File: config.mk
export PLATFORM = asap7
export DESIGN_NAME = regfile_arbiter
export DESIGN_NICKNAME = d
export VERILOG_FILES = /design/src/rtl/regfile_arbiter.sv
export SDC_FILE = /design/constraint.sdc
export NUM_CORES = 1
export LEC_CHECK = 0
export ABC_AREA = 1
export BUFFER_PORTS_ARGS = -buffer_cell BUFx4_ASAP7_75t_R
export CORE_MARGIN = 1
export CORE_UTILIZATION = 35
export CORNER = WC
export DETAILED_ROUTE_END_ITERATION = 16
export GPL_TIMING_DRIVEN = 1
export SYNTH_ARGS = -nofsm -noshare
export SYNTH_HDL_FRONTEND = slang
export SYNTH_SLANG_ARGS = --single-unit
export TNS_END_PERCENT = 100
File: constraint.sdc
# times in ps, capacitances in fF
create_clock -name CLK -period 540 [get_ports CLK]
set_input_delay 108 -clock CLK [delete_from_list [all_inputs] [get_ports CLK]]
set_output_delay 108 -clock CLK [all_outputs]
set_load 0.5 [all_outputs]
File: src/rtl/regfile_arbiter.sv
`default_nettype none
// ============================================================================
// Module      : regfile_arbiter
// Description : Shares a single-port register file between two requesters
//               (0 = system controller RX command path, 1 = configuration /
//               test master). Round-robin arbitration in IDLE, then
//               sequences one write or one read against the register file.
//               Read data and completion go back to the owning requester.
//               A read that does not complete within RD_TIMEOUT cycles ends
//               with an error completion.
// Ports       : CLK, rst_n (async, active low)
//               Rn_Req/Wr/Address/WrData   request from requester n
//               Rn_Gnt                     combinational accept
//               Rn_RdData/RdValid/RdErr    read completion to requester n
//               WrEn/RdEn/Address/WrData   register file command side
//               Rd_data/Rd_data_valid      register file read return
//               Busy                       high whenever not IDLE
// Revision    : 1.0 - initial release
// ============================================================================
module regfile_arbiter #(
    parameter int DATA_WIDTH   = 8,
    parameter int ADDRESS_SIZE = 4,
    parameter int RD_TIMEOUT   = 15,
    parameter int CNT_WIDTH    = 4
) (
    input  logic                    CLK,
    input  logic                    rst_n,
    input  logic                    R0_Req,
    input  logic                    R0_Wr,
    input  logic [ADDRESS_SIZE-1:0] R0_Address,
    input  logic [DATA_WIDTH-1:0]   R0_WrData,
    output logic                    R0_Gnt,
    output logic [DATA_WIDTH-1:0]   R0_RdData,
    output logic                    R0_RdValid,
    output logic                    R0_RdErr,
    input  logic                    R1_Req,
    input  logic                    R1_Wr,
    input  logic [ADDRESS_SIZE-1:0] R1_Address,
    input  logic [DATA_WIDTH-1:0]   R1_WrData,
    output logic                    R1_Gnt,
    output logic [DATA_WIDTH-1:0]   R1_RdData,
    output logic                    R1_RdValid,
    output logic                    R1_RdErr,
    output logic                    WrEn,
    output logic                    RdEn,
    output logic [ADDRESS_SIZE-1:0] Address,
    output logic [DATA_WIDTH-1:0]   WrData,
    input  logic [DATA_WIDTH-1:0]   Rd_data,
    input  logic                    Rd_data_valid,
    output logic                    Busy
);

    typedef enum logic [1:0] {
        IDLE      = 2'd0,
        WRITE     = 2'd1,
        READ      = 2'd2,
        READ_WAIT = 2'd3
    } state_t;

    localparam logic [CNT_WIDTH-1:0] TIMEOUT_LAST = CNT_WIDTH'(RD_TIMEOUT - 1);

    state_t                  state;
    state_t                  state_next;
    logic                    owner;
    logic                    last_owner;
    logic                    winner;
    logic                    accept;
    logic                    sel_wr;
    logic [ADDRESS_SIZE-1:0] sel_addr;
    logic [DATA_WIDTH-1:0]   sel_wdata;
    logic [CNT_WIDTH-1:0]    cnt;
    logic                    timeout;

    // With both requesting, the one that did not own the last transfer wins;
    // otherwise the single active requester wins (0 if R0 requests).
    assign winner    = (R0_Req && R1_Req) ? ~last_owner : ~R0_Req;
    assign R0_Gnt    = (state == IDLE) && R0_Req && !winner;
    assign R1_Gnt    = (state == IDLE) && R1_Req &&  winner;
    assign accept    = R0_Gnt || R1_Gnt;

    assign sel_wr    = winner ? R1_Wr     : R0_Wr;
    assign sel_addr  = winner ? R1_Address : R0_Address;
    assign sel_wdata = winner ? R1_WrData : R0_WrData;

    assign timeout   = (cnt == TIMEOUT_LAST);

    assign WrEn      = (state == WRITE);
    assign RdEn      = (state == READ);
    assign Busy      = (state != IDLE);

    // ------------------------------------------------------------------------
    // State register
    // ------------------------------------------------------------------------
    always_ff @(posedge CLK or negedge rst_n) begin
        if (!rst_n) begin
            state <= IDLE;
        end else begin
            state <= state_next;
        end
    end

    // ------------------------------------------------------------------------
    // Next-state logic
    // ------------------------------------------------------------------------
    always_comb begin
        state_next = state;
        unique case (state)
            IDLE: begin
                if (accept) begin
                    state_next = sel_wr ? WRITE : READ;
                end
            end
            WRITE:     state_next = IDLE;
            READ:      state_next = READ_WAIT;
            READ_WAIT: begin
                if (Rd_data_valid || timeout) begin
                    state_next = IDLE;
                end
            end
            default:   state_next = IDLE;
        endcase
    end

    // ------------------------------------------------------------------------
    // Datapath: captured request, timeout counter and read completions
    // ------------------------------------------------------------------------
    always_ff @(posedge CLK or negedge rst_n) begin
        if (!rst_n) begin
            owner      <= 1'b0;
            last_owner <= 1'b1;
            Address    <= '0;
            WrData     <= '0;
            cnt        <= '0;
            R0_RdData  <= '0;
            R1_RdData  <= '0;
            R0_RdValid <= 1'b0;
            R1_RdValid <= 1'b0;
            R0_RdErr   <= 1'b0;
            R1_RdErr   <= 1'b0;
        end else begin
            R0_RdValid <= 1'b0;
            R1_RdValid <= 1'b0;
            R0_RdErr   <= 1'b0;
            R1_RdErr   <= 1'b0;

            if (accept) begin
                owner      <= winner;
                last_owner <= winner;
                Address    <= sel_addr;
                if (sel_wr) begin
                    WrData <= sel_wdata;
                end
            end

            if (state == READ) begin
                cnt <= '0;
            end else if ((state == READ_WAIT) && (cnt != '1)) begin
                cnt <= cnt + 1'b1;
            end

            // Returned data takes priority over a timeout in the same cycle.
            if (state == READ_WAIT) begin
                if (Rd_data_valid) begin
                    if (owner) begin
                        R1_RdData  <= Rd_data;
                        R1_RdValid <= 1'b1;
                    end else begin
                        R0_RdData  <= Rd_data;
                        R0_RdValid <= 1'b1;
                    end
                end else if (timeout) begin
                    if (owner) begin
                        R1_RdData  <= '0;
                        R1_RdValid <= 1'b1;
                        R1_RdErr   <= 1'b1;
                    end else begin
                        R0_RdData  <= '0;
                        R0_RdValid <= 1'b1;
                        R0_RdErr   <= 1'b1;
                    end
                end
            end
        end
    end

endmodule
`default_nettype wire
==> summary.txt, run 1 <==
status: complete, no violations
Die ar.: 135 um^2
DRC errors left: 0
top routing layer in use: M5
Crit Path Max Fanout: 14
pin count of the biggest net entering global routing: 41
internal reg-to-reg setup slack: 117 ps
TritonCTS Buffers: 5
Util after Layout: 48.7%
warnings from Yosys: 1
Slew headroom: 40.0%
Cell Chain, Critical Path: NAND2x2, NAND2x2, AND3x1, BUFx4
Root Driver: BUFx2
CP bufs+invs: 1
Total GRT Usage: 5.95%
fmax: 1.94 GHz
Antenna Nets Post-Route: 0
maxcap violations: 0
vias in the first global route: 2240
final setup violation count: 0
WL M4: 82 um
Hold-fix buffers, CTS: 0
Clock Path Buffers: 2
clock latency on the worst-skew pair: 77 ps
WP data required: 432 ps
Area Growth Syn to Fin: 35.5%
cell with the largest stage delay on the worst path: DFFASRHQNx1
share of cells above drive strength 1: 28.0%
Max IR drop VDD: 1670 uV
Starting Density: 35.9%
Setup Fix Bufs, Post-CTS: 0
P_leak: 0.436 uW
RSZ-0062 raised after global routing: no
Clk pin slew, worst setup/hold paths: 53 ps
Unique masters post-synth: 22
Critical Path Start Type: register
Port Buffer Count: 75
DPL Wire Length: 524 um
I/O pins: 76
WL M2: 254 um
Nets: 392
syn avg cell area: 0.136 um^2
drt pass-1 iters: 2
first-pass GRT wire length: 1060 um
initial DRC count: 67
Top Family by Delay on Critical Path: simple AND/OR/NAND/NOR gates
Pwr Density: 7460 mW/mm^2
GPL Wtd Cong: 0.527
Setup CP Type: register to output pin
wire length on M3: 269 um
global route overflow: 0
crit path time final: 516 ps
Final TNS setup: 0 ps
top_reg_cell synth: DFFASRHQNx1
Worst Skew: 8.06 ps
Clock Sinks: 40
asr flop ratio synth: 100%
cts repair resizes: 0
Wirelength per Cell: 1.48 um
cell mode on critical path: NAND2x2
ant diodes: 0
#FFs+latches synth: 40
H-tree depth: 2
CP Data Arrival Time: 408 ps
Via density: 5.43
drt total wl: 626 um
Final Hold Vio Count: 0
fin. max-slew vios: 0
cell row count: 35
crit end category: output pin
Syn Inst Count: 239
Hold WS: 46.3 ps
die width: 11.6 um
mapped cell area: 32.5 um^2
period utilization: 95.5%
Core Footprint: 90.3 um^2
CTS tree: built
die height: 11.6 um
number of fillers in the final layout: 523
multi-input logic area: 13.7 um^2
worst hold path class: input pin to asynchronous set/reset pin
measured slew at the worst slew-check pin: 192 ps
Power, Total: 328 uW
Storage cell area: 15.2 um^2
part of the Yosys area used for sequential elements: 46.7%
DR vias: 2297
CP peak stage delay: 131 ps
==> registers in the layout, summed over array words and instances, names as in the netlist <==
name        cells
R0_RdData       8
R1_RdValid      1
state           2
R0_RdErr        1
R1_RdErr        1
last_owner      1
Address         4
WrData          8
R1_RdData       8
owner           1
R0_RdValid      1
cnt             4
==> kinds of logic (layout without fill, tap and decap cells) <==
| kind of cell | count (synthesis) | in the layout | synth area share [%] |
|---|---|---|---|
| xor+xnor | 1 | 1 | 0.494 |
| simple gates | 48 | 48 | 15.6 |
| buf+inv | 73 | 148 | 11.1 |
| flops | 40 | 40 | 46.7 |
| other cells | 1 | 40 | 0.135 |
| compound gates | 76 | 76 | 26.0 |
==> worst register-to-register path: cells and delay by family, from the launching register on <==
kind	cells	stage delay [ps]
simple gates	3	159
flops	1	131
compound gates	2	103
==> stage by stage <==
step / cells / worst slack [ps] / area [um^2]
after floorplan: 278 / 162 / 34.2
after detailed placement: 416 / 95.5 / 43.4
final: 423 / 24.1 / 44.0
after global routing: 423 / 1.71 / 44.0
after CTS: 423 / 19.9 / 44.0
after global placement: 416 / 101 / 43.4
==> placed cells by master, fill, tap and decap left out, types with 2 or more instances in the layout <==
| master | n |
|---|---|
| AND3x1 | 3 |
| NOR2x1 | 8 |
| BUFx2 | 8 |
| INVx2 | 3 |
| AND4x1 | 16 |
| NAND2x1 | 10 |
| NAND2x2 | 2 |
| AND2x2 | 4 |
| AO21x1 | 15 |
| NOR3x2 | 2 |
| OAI21x1 | 53 |
| TIEHIx1 | 40 |
| BUFx4 | 75 |
| DFFASRHQNx1 | 40 |
| INVx1 | 60 |
| AOI21x1 | 6 |
==> layout make-up <==
| type | count | area share, % |
|---|---|---|
| Sequential cell | 40 | 34.5 |
| Multi-Input combinational cell | 125 | 31.0 |
| Timing Repair Buffer | 78 | 18.1 |
| Inverter | 63 | 6.36 |
| Tap cell | 70 | 4.64 |
| Tie cell | 40 | 3.98 |
| Clock buffer | 7 | 1.46 |
==> metal layers <==
layer / track usage (%) / vias up
M6: 0 / 0
M7: 0 / -
M2: 13.6 / 1217
M4: 4.08 / 20
M5: 1.38 / 0
M3: 10.5 / 115
M1: - / 945
==> cell usage after synthesis (all sizes together), types with 2 or more instances <==
cell	count	area share [%]
INV	63	8.6
NOR3	2	1.8
NAND2	12	3.6
BUF	10	2.5
AND4	16	5.0
NOR2	8	2.2
AND2	4	1.1
OAI21	53	19
DFFASRHQN	40	47
AOI21	6	2.2
AO21	15	4.0
AND3	3	0.81
==> power breakdown <==
group          internal, uW  leakage, uW  switching, uW  total, uW
logic                  85.3        0.337           80.8        166
registers               106       0.0896           20.7        127
clock network          14.9      0.00990           20.5       35.4
==> final timing paths <==
path	from	end	depth (start not counted)
worst min-delay path	rst_n	R0_RdData[6]	1
max in group asynchronous	rst_n	last_owner	1
worst min register to register	R1_RdData[5]	R1_RdData[5]	1
min in group CLK	R0_WrData[1]	WrData[1]	3
worst max-delay path	last_owner	R1_Gnt	4
worst max register to register	last_owner	state[0]	5
Power figures use the tool's default switching activity.
==> run 2, diff against run 1 <==
--- a/config.mk
+++ b/config.mk
@@ -6,11 +6,11 @@
 export NUM_CORES = 1
 export LEC_CHECK = 0
 export ABC_AREA = 1
-export BUFFER_PORTS_ARGS = -buffer_cell BUFx4_ASAP7_75t_R
 export CORE_MARGIN = 1
 export CORE_UTILIZATION = 35
 export CORNER = WC
 export DETAILED_ROUTE_END_ITERATION = 16
+export DONT_BUFFER_PORTS = 1
 export GPL_TIMING_DRIVEN = 1
 export SYNTH_ARGS = -nofsm -noshare
 export SYNTH_HDL_FRONTEND = slang
==> constraint.sdc (replaced) <==
# times in ps, capacitances in fF
create_clock -name CLK -period 540 [get_ports CLK]
set_input_delay 0 -clock CLK [delete_from_list [all_inputs] [get_ports CLK]]
set_output_delay 0 -clock CLK [all_outputs]
set_load 0.5 [all_outputs]
==> summary.txt, run 2 (synthesis results as in run 1) <==
fin. max-slew vios: 0 (unchanged)
internal reg-to-reg setup slack: 71 ps (-47 ps)
WHS Path Cells: 4
initial DRC count: 65 (-3.0%)
Clock Path Buffers: 2 (unchanged)
Worst Hold Endpoint: state[1]
Power, Total: 315 uW (-4.2%)
Worst Skew: 10.6 ps (+2.51 ps)
fmax: 2.13 GHz (+9.9%)
reg-to-reg critical path endpoint: WrData[2]
period utilization: 86.9% (-8.6 points)
number of fillers in the final layout: 455 (-13%)
Setup Fix Bufs, Post-CTS: 0 (unchanged)
commonest non-fill, non-tap cell in the layout: BUFx2
Largest regs: R0_RdData: 8 flops, R1_RdData: 8 flops, WrData: 8 flops
Final Hold Vio Count: 0 (unchanged)
DRC errors left: 0 (unchanged)
Port Buffer Count: 0 (-100%)
vias in the first global route: 2494 (+11%)
commonest cells after routing, fill and taps aside: BUFx2, INVx1, OAI21x1
share of cells above drive strength 1: 37.0% (+8.9 points)
Clock Sinks: 40 (unchanged)
Clk pin slew, worst setup/hold paths: 62 ps (+9 ps)
CTS tree: built
P_leak: 0.438 uW (+0.48%)
drt total wl: 735 um (+17%)
top routing layer in use: M5
Crit Path Max Fanout: 14 (unchanged)
Hold WS: 2.96 ps (-43.3 ps)
TritonCTS Buffers: 5 (unchanged)
Max IR drop VDD: 2260 uV (+35%)
crit path time final: 469 ps (-46.5 ps)
die height: 11.6 um (unchanged)
measured slew at the worst slew-check pin: 278 ps (+86.2 ps)
cell row count: 35 (unchanged)
crit end category: register
WL M2: 263 um (+3.5%)
DR vias: 2617 (+14%)
WP data required: 592 ps (+160 ps)
drt pass-1 iters: 3 (+1)
RSZ-0062 raised after global routing: no
Pwr Density: 6910 mW/mm^2 (-7.4%)
first-pass GRT wire length: 1200 um (+13%)
Antenna Nets Post-Route: 0 (unchanged)
H-tree depth: 2 (unchanged)
R2R Path Start: last_owner
worst hold start: R0_Req
ant diodes: 0 (unchanged)
GPL Wtd Cong: 0.542 (+2.9%)
I/O pins: 76 (unchanged)
global route overflow: 0 (unchanged)
Total GRT Usage: 6.74% (+0.79 points)
CP Data Arrival Time: 521 ps (+113 ps)
Die ar.: 135 um^2 (unchanged)
Via density: 5.53 (+1.9%)
Critical Path Start Type: register
Wirelength per Cell: 1.55 um (+5.0%)
Root Driver: BUFx2
R2R cell count: 8 (+3)
Core Footprint: 90.3 um^2 (unchanged)
Starting Density: 35.9% (unchanged)
final setup violation count: 0 (unchanged)
Slew headroom: 13.0% (-27 points)
WL M4: 85 um (+3.7%)
DPL Wire Length: 498 um (-4.8%)
status: complete, no violations
worst hold path class: input pin to register
die width: 11.6 um (unchanged)
Final TNS setup: 0 ps (unchanged)
Area Growth Syn to Fin: 40.2%
Util after Layout: 50.4% (+1.7 points)
Nets: 441 (+13%)
wire length on M3: 370 um (+38%)
Setup CP Type: register to register
clock latency on the worst-skew pair: 81 ps (+5 ps)
pin count of the biggest net entering global routing: 41 (unchanged)
maxcap violations: 0 (unchanged)
run 2: cell types whose count changed in the layout (fill, tap and decap cells not counted), sizes merged:
cell | before | now
BUF | 85 | 134
INV | 63 | 64
run 2: how the worst max path moves through the flow:
stage | from | endpoint | slack (ps) | depth (start not counted)
final | last_owner | WrData[2] | 71 | 8
after global routing | last_owner | Address[2] | 52 | 8
after CTS | last_owner | WrData[4] | 83 | 8
after floorplan | last_owner | state[0] | 179 | 5
after global placement | last_owner | owner | 135 | 5
after detailed placement | last_owner | last_owner | 133 | 5
run 2: area by class of cell:
class	instances	area [um^2]	area share [%]
clock buffer	7	0.642	1.41
inverter	63	2.80	6.15
tie	40	1.75	3.84
timing repair buffer	127	9.40	20.7
clock inverter	1	0.0729	0.160
sequential	40	15.2	33.3
multi-input combinational	125	13.7	30.0
tap	70	2.04	4.48
run 2: through the flow:
step / instances / instance area, um^2 / worst slack [ps]
floorplan: 278 / 34.2 / 179
global placement: 341 / 35.6 / 135
detailed placement: 341 / 35.6 / 133
CTS: 450 / 43.9 / 83.2
global route: 473 / 45.5 / 51.7
finish: 473 / 45.5 / 70.6
run 2: repair_timing:
action	in CTS	in global routing
hold buffers	101	23
endpoints found under the setup margin	0	0
endpoints found under the hold margin	76	20
run 2: layer usage:
metal | vias up | global-route usage [%]
M7 | - | 0
M5 | 0 | 1.32
M1 | 1044 | -
M3 | 149 | 13.8
M2 | 1401 | 14.2
M6 | 0 | 0
M4 | 23 | 3.64
run 2: where the power goes:
part | switching [uW] | internal (uW)
clock network | 22.3 | 15.5
logic | 82.9 | 66.4
registers | 21.2 | 106
total | 126 | 188
run 2: critical path: stages, from the launching register on:
cell and delay (ps):
DFFASRHQNx1 127, NAND2x2 51, NAND2x2 35, BUFx2 76, OAI21x1 28, BUFx2 35
BUFx2 29, OAI21x1 16, BUFx2 34
==> run 3, diff against run 2 <==
==> constraint.sdc (replaced) <==
# times in ps, capacitances in fF
create_clock -name CLK -period 540 [get_ports CLK]
set_input_delay 81 -clock CLK [delete_from_list [all_inputs] [get_ports CLK]]
set_output_delay 81 -clock CLK [all_outputs]
set_load 0.5 [all_outputs]
==> summary.txt, run 3 (synthesis results as in run 1) <==
drt pass-1 iters: 4 (+1)
GPL Wtd Cong: 0.541 (-0.33%)
R2R Path Start: last_owner
ant diodes: 0 (unchanged)
Clock Path Buffers: 2 (unchanged)
share of cells above drive strength 1: 13.6% (-23 points)
Starting Density: 35.9% (unchanged)
fin. max-slew vios: 0 (unchanged)
Root Driver: BUFx2
Port Buffer Count: 0 (unchanged)
Cell Chain, Critical Path: NAND2x2, NAND2x2, BUFx2, AND3x1
clock latency on the worst-skew pair: 78 ps (-3 ps)
cell row count: 35 (unchanged)
initial DRC count: 83 (+28%)
Worst Skew: 6.59 ps (-3.97 ps)
pin count of the biggest net entering global routing: 41 (unchanged)
cell mode on critical path: NAND2x2
DR vias: 2098 (-20%)
R2R cell count: 5 (-3)
number of fillers in the final layout: 478 (+5.1%)
Wirelength per Cell: 1.69 um (+8.6%)
period utilization: 92.4% (+5.5 points)
H-tree depth: 2 (unchanged)
RSZ-0062 raised after global routing: no
DPL Wire Length: 492 um (-1.2%)
die height: 11.6 um (unchanged)
Final TNS setup: 0 ps (unchanged)
Die ar.: 135 um^2 (unchanged)
internal reg-to-reg setup slack: 123 ps (+52 ps)
maxcap violations: 0 (unchanged)
die width: 11.6 um (unchanged)
cell with the largest stage delay on the worst path: DFFASRHQNx1
Core Footprint: 90.3 um^2 (unchanged)
worst hold path class: input pin to register
Critical Path Start Type: register
Largest regs: R0_RdData: 8 flops, R1_RdData: 8 flops, WrData: 8 flops
Top Family by Delay on Critical Path: simple AND/OR/NAND/NOR gates
WP data required: 459 ps (-133 ps)
Slew headroom: 16.4% (+3.4 points)
measured slew at the worst slew-check pin: 267 ps (-10.9 ps)
Via density: 5.76 (+4.2%)
reg-to-reg critical path endpoint: state[0]
Setup CP Type: register to output pin
Clock Sinks: 40 (unchanged)
crit path time final: 499 ps (+29.7 ps)
first-pass GRT wire length: 1020 um (-15%)
global route overflow: 0 (unchanged)
Final Hold Vio Count: 0 (unchanged)
Max IR drop VDD: 1840 uV (-18%)
commonest non-fill, non-tap cell in the layout: INVx1
Total GRT Usage: 5.88% (-0.86 points)
status: complete, no violations
I/O pins: 76 (unchanged)
CP Data Arrival Time: 418 ps (-103 ps)
CP peak stage delay: 114 ps (-13 ps)
fmax: 2.00 GHz (-6.0%)
vias in the first global route: 2035 (-18%)
Crit Path Max Fanout: 14 (unchanged)
CTS tree: built
Pwr Density: 7420 mW/mm^2 (+7.4%)
DRC errors left: 0 (unchanged)
crit end category: output pin
P_leak: 0.305 uW (-30%)
drt total wl: 614 um (-16%)
Antenna Nets Post-Route: 0 (unchanged)
crit path capture: R1_Gnt
CP bufs+invs: 1 (-3)
Hold WS: 13.2 ps (+10.3 ps)
final setup violation count: 0 (unchanged)
Clk pin slew, worst setup/hold paths: 52 ps (-11 ps)
Nets: 333 (-24%)
TritonCTS Buffers: 5 (unchanged)
Area Growth Syn to Fin: 15.5%
Worst path depth: 4 (-4)
Setup crit start: last_owner
commonest cells after routing, fill and taps aside: INVx1, OAI21x1, DFFASRHQNx1, TIEHIx1, BUFx2
## run 3: metrics by stage
stage | util, % | setup WS [ps] | instances | power (uW) | area (um^2)
6_report | 41.5 | 40.9 | 364 | 278 | 37.5
5_1_grt | 41.5 | 18.8 | 364 | 294 | 37.5
4_1_cts | 41.5 | 15.1 | 363 | 281 | 37.4
3_5_place_dp | 39.5 | 109 | 342 | 244 | 35.7
3_3_place_gp | 39.5 | 119 | 342 | 242 | 35.7
2_1_floorplan | - | 179 | 278 | 231 | 34.2
## run 3: power breakdown
| group | internal, uW | switching, uW |
|---|---|---|
| Clock | 14.9 | 20.5 |
| Sequential | 106 | 19.7 |
| Combinational | 43.1 | 74.2 |
## run 3: layout make-up
class	count	area, um^2	area share, %
Tie cell	40	1.75	4.66
Inverter	63	2.80	7.46
Tap cell	70	2.04	5.44
Sequential cell	40	15.2	40.4
Clock buffer	7	0.642	1.71
Multi-Input combinational cell	125	13.7	36.4
Timing Repair Buffer	19	1.46	3.89
## run 3: metal layers
metal | global-route usage (%) | vias up | wire, um
M1 | - | 827 | -
M5 | 1.96 | 2 | 26
M4 | 4.49 | 27 | 95
M3 | 10.4 | 128 | 270
M6 | 0 | 0 | 0
M7 | 0 | - | 0
M2 | 12.4 | 1114 | 222
## run 3: repair_timing
item / CTS / global route
setup buffers: 0 / 1
endpoints found under the setup margin: 0 / 1
hold endpoints to repair: 52 / 0
hold buffers: 14 / 0
## run 3: how the worst min path moves through the flow
stage / from / to / depth (start not counted) / slack (ps)
final: Rd_data[3] / R0_RdData[3] / 3 / 13
after global routing: Rd_data[4] / R0_RdData[4] / 3 / 4
after CTS: Rd_data[4] / R0_RdData[4] / 3 / 11
after detailed placement: rst_n / last_owner / 0 / 46
after global placement: rst_n / last_owner / 0 / 47
after floorplan: rst_n / last_owner / 0 / 38
## run 3: worst reg2reg max path: stages, from the launching register on
cell and delay [ps]:
DFFASRHQNx1 114, NAND2x2 64, NAND2x2 55, AOI21x1 40, OAI21x1 69, NAND2x1 41
